--- src/rtl/fpu_issue_ctrl_if.sv ---
// Request/response channel between the core and the Fpu issue controller.
// master = core side, slave = fpu_issue_ctrl.
interface fpu_issue_ctrl_if #(parameter int TAG_W = 4);
  logic             req_valid;
  logic             req_ready;
  logic [2:0]       req_op;
  logic [63:0]      req_a;
  logic [63:0]      req_b;
  logic [63:0]      req_c;
  logic [TAG_W-1:0] req_tag;
  logic             rsp_valid;
  logic             rsp_ready;
  logic [63:0]      rsp_data;
  logic             rsp_err;
  logic [TAG_W-1:0] rsp_tag;

  modport master (
    output req_valid, req_op, req_a, req_b, req_c, req_tag, rsp_ready,
    input  req_ready, rsp_valid, rsp_data, rsp_err, rsp_tag
  );

  modport slave (
    input  req_valid, req_op, req_a, req_b, req_c, req_tag, rsp_ready,
    output req_ready, rsp_valid, rsp_data, rsp_err, rsp_tag
  );
endinterface

--- src/rtl/fpu_issue_ctrl.sv ---
// Issues one MAD/DIV op at a time to the Fpu, tracks the divider busy handshake
// and returns a single tagged result (with error flag) per request.
module fpu_issue_ctrl #(
  parameter int TAG_W       = 4,
  parameter int DIV_TIMEOUT = 80
) (
  input  logic        clk,
  input  logic        reset,
  fpu_issue_ctrl_if.slave bus,
  output logic        fpu_mul_div,
  output logic        fpu_neg_a,
  output logic        fpu_neg_c,
  output logic [63:0] fpu_a,
  output logic [63:0] fpu_b,
  output logic [63:0] fpu_c,
  input  logic        fpu_busy,
  input  logic [63:0] fpu_res
);
  localparam int CNT_W = $clog2(DIV_TIMEOUT + 1);
  localparam logic [63:0] SAT_POS = 64'h7FFF_FFFF_FFFF_FFFF;
  localparam logic [63:0] SAT_NEG = 64'h8000_0000_0000_0000;

  typedef enum logic [2:0] {IDLE, MAD, DIV_LAUNCH, DIV_WAIT, RESP} state_t;

  state_t           state, state_nxt;
  logic [CNT_W-1:0] to_cnt;
  logic             accept;
  logic             op_illegal, op_div, div_zero, timeout;
  logic [63:0]      eff_a;

  assign accept     = bus.req_valid & bus.req_ready;
  assign op_illegal = bus.req_op[2] & bus.req_op[1];
  assign op_div     = bus.req_op[2] & ~bus.req_op[1];
  assign div_zero   = (bus.req_b == 64'd0);
  // Saturation sign follows the operand after NDIV negation (most-negative wraps to itself)
  assign eff_a      = (bus.req_op == 3'd5) ? (64'd0 - bus.req_a) : bus.req_a;
  assign timeout    = (to_cnt == CNT_W'(DIV_TIMEOUT - 1));

  always_ff @(posedge clk) begin
    if (reset) state <= IDLE;
    else       state <= state_nxt;
  end

  always_comb begin
    state_nxt = state;
    case (state)
      IDLE: if (accept) begin
        if (!bus.req_op[2])          state_nxt = MAD;
        else if (op_illegal)         state_nxt = RESP;
        else if (div_zero)           state_nxt = RESP;
        else                         state_nxt = DIV_LAUNCH;
      end
      MAD:        state_nxt = RESP;
      DIV_LAUNCH: state_nxt = DIV_WAIT;
      DIV_WAIT:   if (!fpu_busy || timeout) state_nxt = RESP;
      RESP:       if (bus.rsp_ready) state_nxt = IDLE;
      default:    state_nxt = IDLE;
    endcase
  end

  // Busy gating keeps a stray (relaunched or orphaned) division from overlapping a new issue
  always_comb begin
    bus.req_ready = (state == IDLE) & ~fpu_busy & ~reset;
    bus.rsp_valid = (state == RESP) & ~reset;
    fpu_mul_div   = ((state == DIV_LAUNCH) | (state == DIV_WAIT)) & ~reset;
  end

  always_ff @(posedge clk) begin
    if (reset) begin
      fpu_a        <= '0;
      fpu_b        <= '0;
      fpu_c        <= '0;
      fpu_neg_a    <= 1'b0;
      fpu_neg_c    <= 1'b0;
      bus.rsp_data <= '0;
      bus.rsp_err  <= 1'b0;
      bus.rsp_tag  <= '0;
      to_cnt       <= '0;
    end else begin
      case (state)
        IDLE: if (accept) begin
          fpu_a       <= bus.req_a;
          fpu_b       <= bus.req_b;
          fpu_c       <= bus.req_c;
          fpu_neg_a   <= (bus.req_op == 3'd2) | (bus.req_op == 3'd3) | (bus.req_op == 3'd5);
          fpu_neg_c   <= (bus.req_op == 3'd1) | (bus.req_op == 3'd3);
          bus.rsp_tag <= bus.req_tag;
          to_cnt      <= '0;
          if (op_illegal) begin
            bus.rsp_err  <= 1'b1;
            bus.rsp_data <= '0;
          end else if (op_div && div_zero) begin
            bus.rsp_err  <= 1'b1;
            bus.rsp_data <= eff_a[63] ? SAT_NEG : SAT_POS;
          end else begin
            bus.rsp_err  <= 1'b0;
          end
        end
        MAD: bus.rsp_data <= fpu_res;
        DIV_LAUNCH: to_cnt <= to_cnt + CNT_W'(1);
        DIV_WAIT: begin
          to_cnt <= to_cnt + CNT_W'(1);
          if (!fpu_busy) begin
            bus.rsp_data <= fpu_res;
          end else if (timeout) begin
            bus.rsp_err  <= 1'b1;
            bus.rsp_data <= '0;
          end
        end
        default: ;
      endcase
    end
  end
endmodule
--- src/flat_wrapper.sv ---
// flat-port wrapper written by rule: the top's interface ports become plain ports
module fpu_issue_ctrl_flat 
#(
  parameter int TAG_W       = 4,
  parameter int DIV_TIMEOUT = 80
)
  (clk, reset, fpu_mul_div, fpu_neg_a, fpu_neg_c, fpu_a, fpu_b, fpu_c, fpu_busy, fpu_res, bus_req_valid, bus_req_op, bus_req_a, bus_req_b, bus_req_c, bus_req_tag, bus_rsp_ready, bus_req_ready, bus_rsp_valid, bus_rsp_data, bus_rsp_err, bus_rsp_tag);
  fpu_issue_ctrl_if #(.TAG_W(TAG_W)) bus_i ();
  input  logic clk;
  input  logic reset;
  output logic fpu_mul_div;
  output logic fpu_neg_a;
  output logic fpu_neg_c;
  output logic [63:0] fpu_a;
  output logic [63:0] fpu_b;
  output logic [63:0] fpu_c;
  input  logic fpu_busy;
  input  logic [63:0] fpu_res;
  input wire logic [$bits(bus_i.req_valid)-1:0] bus_req_valid;
  input wire logic [$bits(bus_i.req_op)-1:0] bus_req_op;
  input wire logic [$bits(bus_i.req_a)-1:0] bus_req_a;
  input wire logic [$bits(bus_i.req_b)-1:0] bus_req_b;
  input wire logic [$bits(bus_i.req_c)-1:0] bus_req_c;
  input wire logic [$bits(bus_i.req_tag)-1:0] bus_req_tag;
  input wire logic [$bits(bus_i.rsp_ready)-1:0] bus_rsp_ready;
  output wire logic [$bits(bus_i.req_ready)-1:0] bus_req_ready;
  output wire logic [$bits(bus_i.rsp_valid)-1:0] bus_rsp_valid;
  output wire logic [$bits(bus_i.rsp_data)-1:0] bus_rsp_data;
  output wire logic [$bits(bus_i.rsp_err)-1:0] bus_rsp_err;
  output wire logic [$bits(bus_i.rsp_tag)-1:0] bus_rsp_tag;
  assign bus_i.req_valid = bus_req_valid;
  assign bus_i.req_op = bus_req_op;
  assign bus_i.req_a = bus_req_a;
  assign bus_i.req_b = bus_req_b;
  assign bus_i.req_c = bus_req_c;
  assign bus_i.req_tag = bus_req_tag;
  assign bus_i.rsp_ready = bus_rsp_ready;
  assign bus_req_ready = bus_i.req_ready;
  assign bus_rsp_valid = bus_i.rsp_valid;
  assign bus_rsp_data = bus_i.rsp_data;
  assign bus_rsp_err = bus_i.rsp_err;
  assign bus_rsp_tag = bus_i.rsp_tag;
  fpu_issue_ctrl #(.TAG_W(TAG_W), .DIV_TIMEOUT(DIV_TIMEOUT)) u_core (.clk(clk), .reset(reset), .bus(bus_i), .fpu_mul_div(fpu_mul_div), .fpu_neg_a(fpu_neg_a), .fpu_neg_c(fpu_neg_c), .fpu_a(fpu_a), .fpu_b(fpu_b), .fpu_c(fpu_c), .fpu_busy(fpu_busy), .fpu_res(fpu_res));
endmodule
--- config.mk ---
export PLATFORM = ihp-sg13g2
export DESIGN_NAME = fpu_issue_ctrl_flat
export DESIGN_NICKNAME = d
export VERILOG_FILES = /design/src/rtl/fpu_issue_ctrl_if.sv /design/src/rtl/fpu_issue_ctrl.sv /design/src/flat_wrapper.sv
export SDC_FILE = /design/constraint.sdc
export NUM_CORES = 1
export LEC_CHECK = 0
export BUFFER_PORTS_ARGS = -buffer_cell sg13g2_buf_2
export CAP_MARGIN = 20
export CORE_AREA = 18 18 229 232
export CTS_CLUSTER_SIZE = 4
export DETAILED_ROUTE_END_ITERATION = 12
export DIE_AREA = 0 0 247 250
export PLACE_DENSITY_LB_ADDON = 0.05
export SETUP_SLACK_MARGIN = 0.1
export SKIP_LAST_GASP = 1
export SLEW_MARGIN = 20
export SYNTH_ARGS = -nofsm -noshare
export SYNTH_HDL_FRONTEND = slang
export SYNTH_SLANG_ARGS = --single-unit
--- constraint.sdc ---
create_clock -name clk -period 1.7 [get_ports clk]
set_input_delay 0 -clock clk [delete_from_list [all_inputs] [get_ports clk]]
set_output_delay 0 -clock clk [all_outputs]
set_load 0.02 [all_outputs]
# Word-level counts from Yosys, hierarchy flattened
# Cells that the tools add are included.
dict set report word_totals {
  mem_bits_ro 0
  ram_bits 0
  ff_bits 273
  latch_bits 0
  wordCells 79
  mem_count 0
}
dict set report classes {
  n_bitwise 14
  shift 0
  n_addsub 2
  div 0
  muxes 23
  n_mul 0
  n_lt_le_gt_ge 0
  reduce_logical 14
  n_eq_ne 16
}
# op count
set ops {}
lappend ops {{64-bit two-way mux} 7}
lappend ops {{64-bit case mux with 3 select lines} 1}
lappend ops {{64-bit logical NOT} 1}
lappend ops {{1-bit by 64-bit subtractor with 64-bit output, first input constant} 1}
lappend ops {{3-bit two-way mux} 6}
lappend ops {{3-bit case mux with 5 select lines} 1}
lappend ops {{7-bit case mux with 2 select lines} 1}
lappend ops {{3-bit by 2-bit equality test with 1-bit output, second input constant} 4}
lappend ops {{4-bit AND reduction} 2}
lappend ops {{7-bit by 1-bit adder with 7-bit output, second input constant} 1}
lappend ops {{1-bit bitwise AND} 7}
lappend ops {{7-bit equality test, second input constant} 1}
lappend ops {{7-bit two-way mux} 1}
lappend ops {{3-bit by 1-bit equality test with 1-bit output, second input constant} 2}
lappend ops {{3-bit equality test, second input constant} 2}
lappend ops {{2-bit by 1-bit != test with 1-bit output, second input constant} 3}
lappend ops {{3-bit by 2-bit != test with 1-bit output, second input constant} 2}
lappend ops {{1-bit two-way mux} 5}
lappend ops {{2-bit != test, second input constant} 2}
lappend ops {{1-bit bitwise OR} 4}
lappend ops {{2-bit AND reduction} 2}
lappend ops {{2-bit nonzero test} 2}
lappend ops {{3-bit logical NOT} 1}
lappend ops {{1-bit NOT} 3}
lappend ops {{7 further kinds} 7}

# Logic depth before layout (Yosys ltp)
# Gate-level depths: netlist (run 1).
dict set report depth {
  word_depth 7
  ltp_mapped 11
  depth_no_buf 6
}

# Least setup slack after synthesis (run 1)
# Ideal clock, no wire load.
dict set report synth_timing {
  path_type {flip-flop to flip-flop}
  startpoint {reg u_core.state[2]}
  endpoint {reg u_core.fpu_c[25]}
  stages_incl_launch_ff 11
  slack_ns 0.246
  arrival_ns 1.328
  synth_period_minus_slack_ns 1.454
  cell_sequence {dfrbpq_1 -> buf_4 -> nor2_2 -> inv_1 -> nor4_1 -> and2_1 -> buf_1 -> buf_2 -> buf_1 -> nand2_1 -> a21oi_1}
}
dict set report synth_between {
  elab_chain_cells 5
}
# item line
set synth_rtl {}
lappend synth_rtl {{start, declared} fpu_issue_ctrl.sv:25} ;# state_t state, state_nxt;
lappend synth_rtl {{start signal, assigned} fpu_issue_ctrl.sv:41} ;# else state <= state_nxt;
lappend synth_rtl {{3-bit logical NOT} fpu_issue_ctrl.sv:63} ;# bus.req_ready = (state == IDLE) & ~fpu_busy & ~reset;
lappend synth_rtl {{1-bit bitwise AND (2 in series)} fpu_issue_ctrl.sv:63}
lappend synth_rtl {{named net bus_req_ready} flat_wrapper.sv:26} ;# output wire logic [$bits(bus_i.req_ready)-1:0] bus_req_ready;
lappend synth_rtl {{1-bit bitwise AND} fpu_issue_ctrl.sv:31} ;# assign accept = bus.req_valid & bus.req_ready;
lappend synth_rtl {{2-bit AND reduction (no source line)} --}
lappend synth_rtl {{end signal, assigned} fpu_issue_ctrl.sv:84} ;# fpu_c <= bus.req_c;
lappend synth_rtl {{end, declared} fpu_issue_ctrl.sv:15} ;# output logic [63:0] fpu_c,
# The timed path passes the listed nets, and every way through them passes these cells.
# A chain may end at the register's enable or synchronous reset.

# Final worst setup path (run 1)
dict set report layout_timing {
  startpoint {in bus_req_a[17]}
  endpoint {reg, netlist name u_core.bus.rsp_data[44]}
}
dict set report layout_between {
  elab_chain_cells 7
}
# item line
set layout_rtl {}
lappend layout_rtl {{start, declared} flat_wrapper.sv:21} ;# input wire logic [$bits(bus_i.req_a)-1:0] bus_req_a;
lappend layout_rtl {{1-bit by 64-bit subtractor with 64-bit output} fpu_issue_ctrl.sv:36} ;# assign eff_a = (bus.req_op == 3'd5) ? (64'd0 - bus.req_a) : bus.req_a;
lappend layout_rtl {{64-bit two-way mux} fpu_issue_ctrl.sv:36}
lappend layout_rtl {{64-bit two-way mux} fpu_issue_ctrl.sv:94} ;# bus.rsp_data <= eff_a[63] ? SAT_NEG : SAT_POS;
lappend layout_rtl {{64-bit two-way mux} fpu_issue_ctrl.sv:92} ;# end else if (op_div && div_zero) begin
lappend layout_rtl {{64-bit two-way mux} fpu_issue_ctrl.sv:89} ;# if (op_illegal) begin
lappend layout_rtl {{64-bit two-way mux} fpu_issue_ctrl.sv:81} ;# IDLE: if (accept) begin
lappend layout_rtl {{64-bit case mux with 3 select lines} fpu_issue_ctrl.sv:80} ;# case (state)
# Every way passes these cells. The select of a mux whose other input is x is not followed.

==> results of run 1 <==
## power breakdown
part | switching [mW] | internal (mW)
logic | 0.958 | 0.889
clock network | 2.83 | 8.21
registers | 0.121 | 9.11
## state kept, by name, summed over array words and instances (netlist names)
name,count
u_core.fpu_neg_c,1
u_core.state,3
u_core.fpu_a,64
u_core.bus.rsp_err,1
u_core.bus.rsp_data,64
u_core.fpu_neg_a,1
u_core.fpu_c,64
u_core.bus.rsp_tag,4
u_core.fpu_b,64
u_core.to_cnt,7
## final timing paths
path                          from                 endpoint  depth (start not counted)
setup reg to reg  u_core.to_cnt[0]  u_core.bus.rsp_data[42]                         10
hold reg to reg   u_core.fpu_a[41]         u_core.fpu_a[41]                          2
hold / removal               reset         u_core.to_cnt[0]                          3
setup / recovery     bus_req_a[17]  u_core.bus.rsp_data[44]                         14
## tightest hold or removal path: cells and delay by family
family	cells	cell delay, ns
compound gates	1	0.06
buf+inv	2	0.31
## repair_timing
action                                  in CTS  in global routing
endpoints found under the setup margin      29                147
setup buffers                                8                 14
hold buffers                               270                  0
pin swaps                                    4                 34
gates resized for setup                      9                 41
hold endpoints to repair                   266                  0
## cell usage after synthesis
cell type / count
nand3_1: 5
tiehi: 1
nor2b_1: 3
o21ai_1: 2
mux2_1: 2
nor4_2: 1
nor2_2: 1
a22oi_1: 3
nand4_1: 9
inv_1: 69
a21oi_1: 206
or4_1: 2
and4_1: 1
nor2_1: 9
dfrbpq_1: 273
and2_1: 5
or2_1: 5
a221oi_1: 64
buf_2: 16
buf_16: 1
buf_4: 13
nor3_1: 10
xor2_1: 3
buf_8: 5
nor4_1: 33
xnor2_1: 1
buf_1: 67
nand2b_1: 4
nor3_2: 1
nand2_1: 465
nand3b_1: 3
## cell type report
| class | count | area share |
|---|---|---|
| clock buffer | 97 | 0.114 |
| clock inverter | 2 | 0.000331 |
| multi-input combinational | 838 | 0.191 |
| sequential | 273 | 0.349 |
| tie | 273 | 0.0516 |
| timing repair buffer | 989 | 0.284 |
| inverter | 69 | 0.00983 |
## cells by family after synthesis
logic type	count (synthesis)
AOI/OAI and AO/OA	275
other	1
buffers and inverters	171
and+or+nand+nor	557
xor gates and xnor gates	4
muxes	2
DFF	273
## layout by cell type (no fill, tap or decap), types with 28 or more instances in the layout
| cell type | instances |
|---|---|
| buf_1 | 146 |
| dfrbpq_1 | 266 |
| inv_1 | 69 |
| nand2_1 | 463 |
| buf_16 | 97 |
| dlygate4sd3_1 | 265 |
| a21oi_1 | 206 |
| nor4_1 | 28 |
| a221oi_1 | 64 |
| buf_2 | 552 |
| tiehi | 273 |
## through the flow
stage / instance area, um2 / std cells / util / setup TNS (ns) / power (mW)
2_1_floorplan: 24000 / 1555 / - / 0 / 9.92
3_3_place_gp: 29200 / 2148 / 0.654 / -4.10 / 10.6
3_5_place_dp: 29200 / 2150 / 0.655 / -5.35 / 10.6
4_1_cts: 38100 / 2527 / 0.854 / 0 / 22.0
5_1_grt: 38400 / 2541 / 0.860 / -0.00116 / 22.6
6_report: 38400 / 2541 / 0.860 / 0 / 22.1
## layer usage
layer | vias to the layer above | track usage | wire length, um
Metal1 | 6764 | - | -
Metal2 | 6784 | 0.405 | 39500
Metal3 | 720 | 0.230 | 31600
Metal4 | 4 | 0.0131 | 5080
Metal5 | - | 0.000501 | 79
==> impl_metrics.tcl, run 1 <==
set metrics [dict create \
    status "finished, violations left" \
    violations "fanout limit" \
    syn_area_um2 22000 \
    first_global_vias 14412 \
    pre_cts_slack_ns -0.375 \
    vias_per_cell 5.62 \
    die_area_um2 61800 \
    crit_required_ns 1.95 \
    yosys-mux-area-fraction 0.00165 \
    yosys_warnings 1 \
    synthXorXnorAreaFrac 0.00264 \
    cpPeakStageDelay_ns 0.36 \
    multi_input_area_um2 7340 \
    crit_fanout 5 \
    grt_use_total 0.157 \
    placeableCoreArea_um2 44600 \
    drv_fanout 1 \
    fp-row-count 56 \
    hold_path.class "primary input to flip-flop" \
    crit_type "primary input to flip-flop" \
    htreeDepth 4 \
    rsz0062_at_grt "yes" \
    worst_hold_slack_ns 0.0202 \
    final.fill_count 1359 \
    fmax_mhz 611 \
    synth_top_area_cell "dfrbpq_1" \
    vias 14272 \
    max_slew_margin 0.887 \
    power_density_nw_per_um2 576 \
    final.min_clock_period_ns 1.64 \
    hold_viol 0 \
    io_buffers 533 \
    syn_inst 1283 \
    antenna_found_initial 0 \
    syn_avg_cell_area_um2 17.1 \
    initialDrtViolationCount 1192 \
    die_y_um 250 \
    routedWlPerCell_um 30.0 \
    synth_comb_area_leader "simple AND/OR/NAND/NOR gates" \
    rrSetupSlack_ns 0.08 \
    grt_max_degree 17 \
    seq_area_um2 13400 \
    setup_viol 0 \
    worstMarginPinSlew_ns 0.283 \
    post-route-drc-count 0 \
    drtPass1Iterations 4 \
    ys_ff_latch 273 \
    die_x_um 247 \
    num_antenna_cells 0 \
    crit_slowest_cell "dlygate4sd3_1" \
    peakVddDrop_mv 14.5 \
    cts_buffers 86 \
    final_antenna_net_count 0 \
    drive_above_1_share 0.273 \
    routed_wl_um 76200 \
    skew_ns 0.00945 \
    cts_tree "built" \
    clock_path_buffers 3 \
    ys_types 31 \
    cts.sinks 273 \
    end_kind "flip-flop" \
    slew_violations 0 \
    grt_pass1_wl_um 110000 \
    gp_congestion 0.629 \
    p_leak_nw 812 \
    path_cells "dlygate4sd3_1 -> buf_2 -> nor4_2 -> nand4_1 -> or4_1 -> and4_1 -> nor4_2 -> buf_1 -> buf_1 -> buf_1 -> buf_2 -> buf_8 -> buf_16 -> a221oi_1" \
    start_util 0.493 \
    cp_top_family "simple AND/OR/NAND/NOR gates" \
    clockRootBuffer "buf_8" \
    insertion_delay_ns 0.39 \
    synth-simple-area-share 0.196 \
    nNetsFinal 2798 \
    yosys.area.top_type_share 0.608 \
    areaGrowthSynthToFinish_pct 74.4 \
    synth-compound-area-share 0.129 \
    crit_path_frequent_cell "buf_1" \
    synth_area_leaders "dfrbpq_1 (61%), nand2_1 (15%), a21oi_1 (8.5%)" \
    grt_remaining_overflow 0 \
    worst_slack_ns 0.0635 \
    start_kind "primary input" \
    io_pins 534 \
    crit_arrival_ns 1.89 \
    fin_crit_sh 0.963 \
    ys_seq_area_frac 0.608 \
    dp_hpwl_um 51200 \
    max-cap-violations 0 \
    cts.clk_slew.worst_paths_ns 0.02 \
    crit_buf_inv 8 \
    tapCellCount 0 \
]
No activity file was read; power rests on OpenSTA's default activity.
==> inputs of run 2 (changes only) <==
--- a/config.mk
+++ b/config.mk
@@ -7,10 +7,10 @@
 export LEC_CHECK = 0
 export BUFFER_PORTS_ARGS = -buffer_cell sg13g2_buf_2
 export CAP_MARGIN = 20
-export CORE_AREA = 18 18 229 232
+export CORE_AREA = 18 18 270 273
 export CTS_CLUSTER_SIZE = 4
 export DETAILED_ROUTE_END_ITERATION = 12
-export DIE_AREA = 0 0 247 250
+export DIE_AREA = 0 0 288 291
 export PLACE_DENSITY_LB_ADDON = 0.05
 export SETUP_SLACK_MARGIN = 0.1
 export SKIP_LAST_GASP = 1
==> run 2 against run 1 <==
  * The run still ends with fanout limit unresolved
  * Utilization fell by 26 points
  * Register-to-register slack better by 0.02 ns
  * Largest power group unchanged
  * Global-route usage decreased by 5.2 points
==> impl_metrics.tcl, run 2 (synthesis gave the netlist of run 1 again) <==
set metrics [dict create \
    hold_path.class "primary input to flip-flop" \
    power_density_nw_per_um2 575 \
    routedWlPerCell_um 27.2 \
    die_y_um 291 \
    fin_crit_sh 0.944 \
    pwr-share-clk 0.501 \
    nNetsFinal 2800 \
    max-cap-violations 0 \
    areaGrowthSynthToFinish_pct 74.4 \
    rsz0062_at_grt "yes" \
    die_area_um2 83800 \
    grt_pass1_wl_um 101000 \
    grt_max_degree 17 \
    crit_path_frequent_cell "buf_1" \
    start_kind "flip-flop" \
    max_slew_margin 0.869 \
    final.fill_count 3322 \
    fp-row-count 67 \
    p_sw_frac 0.174 \
    insertion_delay_ns 0.40 \
    path_cells "nand2_2 -> or4_1 -> a22oi_1 -> nand3_1 -> nor4_2 -> buf_1 -> buf_8 -> buf_1 -> a221oi_1" \
    drtPass1Iterations 5 \
    htreeDepth 4 \
    end_kind "flip-flop" \
    gp_congestion 0.609 \
    crit_buf_inv 3 \
    worstMarginPinSlew_ns 0.328 \
    fmax_mhz 623 \
    seqPwrFrac 0.418 \
    cp_top_family "simple AND/OR/NAND/NOR gates" \
    io_pins 534 \
    peakVddDrop_mv 30.5 \
    start_util 0.345 \
    pre_cts_slack_ns -0.267 \
    tapCellCount 0 \
    cts_buffers 86 \
    crit_arrival_ns 1.87 \
    first_global_vias 13731 \
    p_leak_nw 1920 \
    skew_ns 0.00708 \
    placeableCoreArea_um2 63700 \
    vias_per_cell 5.04 \
    crit_required_ns 1.96 \
    internal_power_mw 18.2 \
    initialDrtViolationCount 600 \
    layout_commonest_cell "buf_2" \
    placed_cells 2159 \
    final_cell_mix "buf_2 (565), nand2_1 (463), tiehi (273), dlygate4sd3_1 (270), dfrbpq_1 (267)" \
    cpPeakStageDelay_ns 0.26 \
    grt_use_total 0.105 \
    crit_type "flip-flop to flip-flop" \
    cts_tree "built" \
    violations "fanout limit" \
    die_x_um 288 \
    setup_viol 0 \
    status "finished, violations left" \
    p_switching_mw 3.83 \
    final.min_clock_period_ns 1.60 \
    clock_path_buffers 3 \
    io_buffers 533 \
    p_comb_frac 0.081 \
    antenna_found_initial 0 \
    final_antenna_net_count 0 \
    crit_fanout 5 \
    slew_violations 0 \
    cts.clk_slew.worst_paths_ns 0.02 \
    worst_slack_ns 0.0956 \
    dp_hpwl_um 53300 \
    hold_viol 0 \
    rrSetupSlack_ns 0.1 \
    cts.sinks 273 \
    clockRootBuffer "buf_8" \
    fin_total_pwr_mw 22.1 \
    drive_above_1_share 0.276 \
    instances_no_fill 2543 \
    drv_fanout 1 \
    routed_wl_um 69100 \
    crit_slowest_cell "nor4_2" \
    post-route-drc-count 0 \
    vias 12828 \
    grt_remaining_overflow 0 \
    num_antenna_cells 0 \
]
==> run 2: power groups by stage <==
stage / logic (mW) / clock network [mW] / registers (mW)
floorplan: 0.513 / 0 / 9.41
global placement: 1.36 / 0 / 9.27
detailed placement: 1.36 / 0 / 9.28
CTS: 1.75 / 11.1 / 9.22
global route: 1.94 / 11.4 / 9.24
finish: 1.79 / 11.0 / 9.22
==> run 2: repair_timing <==
item,CTS,global route
hold buffers,270,0
pin swaps,1,7
setup buffers,7,8
setup endpoints to repair,83,126
endpoints found under the hold margin,268,0
gates resized for setup,4,31
==> run 2: worst paths after layout <==
check,startpoint,to,cells after the start
max reg2reg,u_core.to_cnt[2],u_core.bus.rsp_data[34],9
min,bus_req_valid,u_core.fpu_b[61],6
max,u_core.to_cnt[2],u_core.bus.rsp_data[34],9
min reg2reg,u_core.fpu_b[6],u_core.fpu_b[6],2
==> run 2: through the flow <==
step | TNS (ns) | utilization | cell area, um2 | hold slack (ns)
final | 0 | 0.603 | 38400 | 0.0900
after floorplan | 0 | - | 24000 | 0.0700
after global placement | -11.35 | 0.460 | 29300 | 0.171
after detailed placement | -13.22 | 0.460 | 29300 | 0.175
after global routing | -0.266 | 0.603 | 38400 | 0.0857
after CTS | 0 | 0.599 | 38200 | 0.0990
==> run 2: worst min-delay path, stage by stage <==
cell and delay (ns):
buf_2 0.06, and2_2 0.10, buf_8 0.10, buf_1 0.09, nand2_1 0.04, a21oi_1 0.05
==> run 2: area by class of cell <==
class / count / area (um2) / area share
clock buffers: 97 / 4380 / 0.114
clock inverters: 2 / 12.7 / 0.000331
inverters: 69 / 376 / 0.00979
multi-input cells: 838 / 7300 / 0.190
flip-flops and latches: 273 / 13400 / 0.349
tie cells: 273 / 1980 / 0.0516
repair buffers: 991 / 10900 / 0.285
==> run 2: per-layer routing <==
metal	track usage	routed length (um)	up-vias	share of wire
Metal1	-	-	6770	-
Metal2	0.255	36400	5860	0.53
Metal3	0.172	31100	198	0.45
Metal4	0.00252	1600	0	0.023
Metal5	0	0	-	0
==> inputs of run 3 (changes only) <==
--- a/config.mk
+++ b/config.mk
@@ -5,12 +5,13 @@
 export SDC_FILE = /design/constraint.sdc
 export NUM_CORES = 1
 export LEC_CHECK = 0
+export ABC_AREA = 1
 export BUFFER_PORTS_ARGS = -buffer_cell sg13g2_buf_2
 export CAP_MARGIN = 20
-export CORE_AREA = 18 18 270 273
+export CORE_AREA = 18 18 282 285
 export CTS_CLUSTER_SIZE = 4
 export DETAILED_ROUTE_END_ITERATION = 12
-export DIE_AREA = 0 0 288 291
+export DIE_AREA = 0 0 300 303
 export PLACE_DENSITY_LB_ADDON = 0.05
 export SETUP_SLACK_MARGIN = 0.1
 export SKIP_LAST_GASP = 1
==> run 3 against run 2 <==
  * The flow still finishes with violations (fanout limit)
  * Sequential share of layout area decreased by 2.1 points
  * Synthesized cell count rose by 28%
  * Sequential power increased by 2.5%
  * Synthesized area rose by 9.9%
  * Utilization is 1.6 points lower
  * Flip-flop and latch count stayed put
  * Critical path depth increased by 1
  * Clock skew is 0.0019 ns lower
  * Largest power group unchanged
==> impl_metrics.tcl, run 3 <==
set metrics [dict create \
    crit_arrival_ns 1.81 \
    crit_path_frequent_cell "nand3_1" \
    areaGrowthSynthToFinish_pct 69.0 \
    insertion_delay_ns 0.40 \
    vias_per_cell 4.86 \
    pwr-share-clk 0.480 \
    crit_type "flip-flop to flip-flop" \
    syn_area_um2 24200 \
    drtPass1Iterations 7 \
    placed_cells 2519 \
    cts.sinks 273 \
    metal2_usage 0.244 \
    die_area_um2 90900 \
    worstMarginPinSlew_ns 0.437 \
    ys_seq_area_frac 0.553 \
    clock_path_buffers 3 \
    routedWlPerCell_um 24.8 \
    yosys.area.top_type_share 0.553 \
    instances_no_fill 2900 \
    crit_fanout 3 \
    cts.clk_slew.worst_paths_ns 0.02 \
    final_cell_mix "buf_2 (566), inv_1 (278), tiehi (273), dlygate4sd3_1 (272), dfrbpq_1 (271)" \
    final_antenna_net_count 0 \
    routed_wl_um 72100 \
    grt_use_metal4 0.00213 \
    max-cap-violations 0 \
    skew_ns 0.00514 \
    crit_slowest_cell "dlygate4sd3_1" \
    fmax_mhz 652 \
    syn_avg_cell_area_um2 14.8 \
    placeableCoreArea_um2 69700 \
    io_pins 534 \
    fin_total_pwr_mw 23.0 \
    yosys_warnings 1 \
    final.min_clock_period_ns 1.53 \
    fin_setup_tns_ns 0 \
    layout_commonest_cell "buf_2" \
    cts_tree "built" \
    synth_top_area_cell "dfrbpq_1" \
    max_slew_margin 0.826 \
    top_usage_layer "Metal2" \
    syn_inst 1636 \
    gp_congestion 0.564 \
    ys_ff_latch 273 \
    hold_viol 0 \
    vias 14102 \
    grt_use_total 0.102 \
    post-route-drc-count 0 \
    p_switching_mw 4.29 \
    cp_top_family "simple AND/OR/NAND/NOR gates" \
    dp_hpwl_um 56000 \
    use_metal3 0.168 \
    ys_types 23 \
    clockRootBuffer "buf_8" \
    die_y_um 303 \
    fp-row-count 70 \
    end_kind "flip-flop" \
    p_sw_frac 0.187 \
    die_x_um 300 \
    cts_buffers 86 \
    internal_power_mw 18.7 \
    drv_fanout 1 \
    setup_viol 0 \
    p_comb_frac 0.109 \
    peakVddDrop_mv 14.8 \
    fin_crit_sh 0.902 \
    synth-main-ff-cell "dfrbpq_1" \
    crit_required_ns 1.98 \
    status "finished, violations left" \
    initialDrtViolationCount 554 \
    power_density_nw_per_um2 563 \
    p_leak_nw 2160 \
    rsz0062_at_grt "yes" \
    io_buffers 533 \
    grt_pass1_wl_um 106000 \
    grt_remaining_overflow 0 \
    fin_util 0.586 \
    first_global_vias 14545 \
    seqPwrFrac 0.411 \
    tapCellCount 0 \
    yosysMostFrequentCell "inv_1" \
    antenna_found_initial 0 \
    grt_max_degree 17 \
    hold_path.class "primary input to flip-flop" \
    nNetsFinal 3157 \
    path_cells "and3_2 -> nand2_2 -> nor2_2 -> nand3_1 -> nand2_2 -> nand3_1 -> inv_2 -> nand3_1 -> a21oi_1 -> dlygate4sd3_1" \
    start_kind "flip-flop" \
    drive_above_1_share 0.254 \
    synthTopCellsByCount "inv_1 (277), dfrbpq_1 (273), a21oi_1 (270)" \
    slew_violations 0 \
    start_util 0.347 \
    crit_buf_inv 2 \
    synth_area_leaders "dfrbpq_1 (55%), a21oi_1 (10%), o21ai_1 (7.7%)" \
    cpPeakStageDelay_ns 0.39 \
    htreeDepth 4 \
    violations "fanout limit" \
    num_antenna_cells 0 \
]
==> run 3: power by group through the flow <==
stage          Clock (mW)  Combinational (mW)  Sequential (mW)
2_1_floorplan           0               0.875             9.71
3_3_place_gp            0                2.00             9.50
3_5_place_dp            0                2.00             9.51
4_1_cts              11.2                2.41             9.45
5_1_grt              11.5                2.75             9.49
6_report             11.0                2.51             9.45
==> run 3: worst paths after layout <==
path / depth (start not counted) / from / slack (ns) / end
max: 10 / u_core.to_cnt[0] / 0.17 / u_core.state[0]
min: 4 / bus_req_c[17] / 0.17 / u_core.fpu_c[17]
max reg2reg: 10 / u_core.to_cnt[0] / 0.17 / u_core.state[0]
min reg2reg: 2 / u_core.fpu_b[43] / 0.28 / u_core.fpu_b[43]
==> run 3: layout make-up <==
cell class              count  area [um2]
clock buffers              97        4380
clock inverters             2        12.7
fillers                  3762       28900
inverters                 279        1520
multi-input cells         974        8360
flip-flops and latches    273       13400
tie cells                 273        1980
repair buffers           1002       11200
==> run 3: timing repair <==
action	4_1_cts	5_1_grt
resized for setup	1	80
pin swaps	0	4
setup endpoints to repair	5	217
hold endpoints to repair	267	0
setup buffers	0	10
hold buffers	272	0
==> run 3: tightest hold or removal path: cells and delay by family <==
family,cells,cell delay (ns)
buf+inv,2,0.42
compound gates,2,0.10
==> run 3: logic make-up after synthesis <==
family / count (synthesis) / share of synthesized area
and+or+nand+nor: 497 / 0.162
AOI/OAI and AO/OA: 477 / 0.179
buffers and inverters: 388 / 0.105
DFF: 273 / 0.553
other: 1 / 0.000300
==> run 3: per-layer routing <==
| layer | wire [um] | up-vias | part of all wire |
|---|---|---|---|
| Metal1 | - | 7592 | - |
| Metal2 | 37400 | 6278 | 0.52 |
| Metal4 | 1780 | 0 | 0.025 |
| Metal5 | 0 | - | 0 |
| Metal3 | 32900 | 232 | 0.46 |
==> run 3: metrics by stage <==
stage                     hold WS, ns  setup WS [ns]  instance area, um2
after global routing            0.125         0.0789               40900
after detailed placement        0.189         0.0584               31600
after floorplan                0.0433          0.308               26200
after CTS                       0.117          0.102               40400
final                           0.172          0.167               40900
after global placement          0.187         0.0804               31500
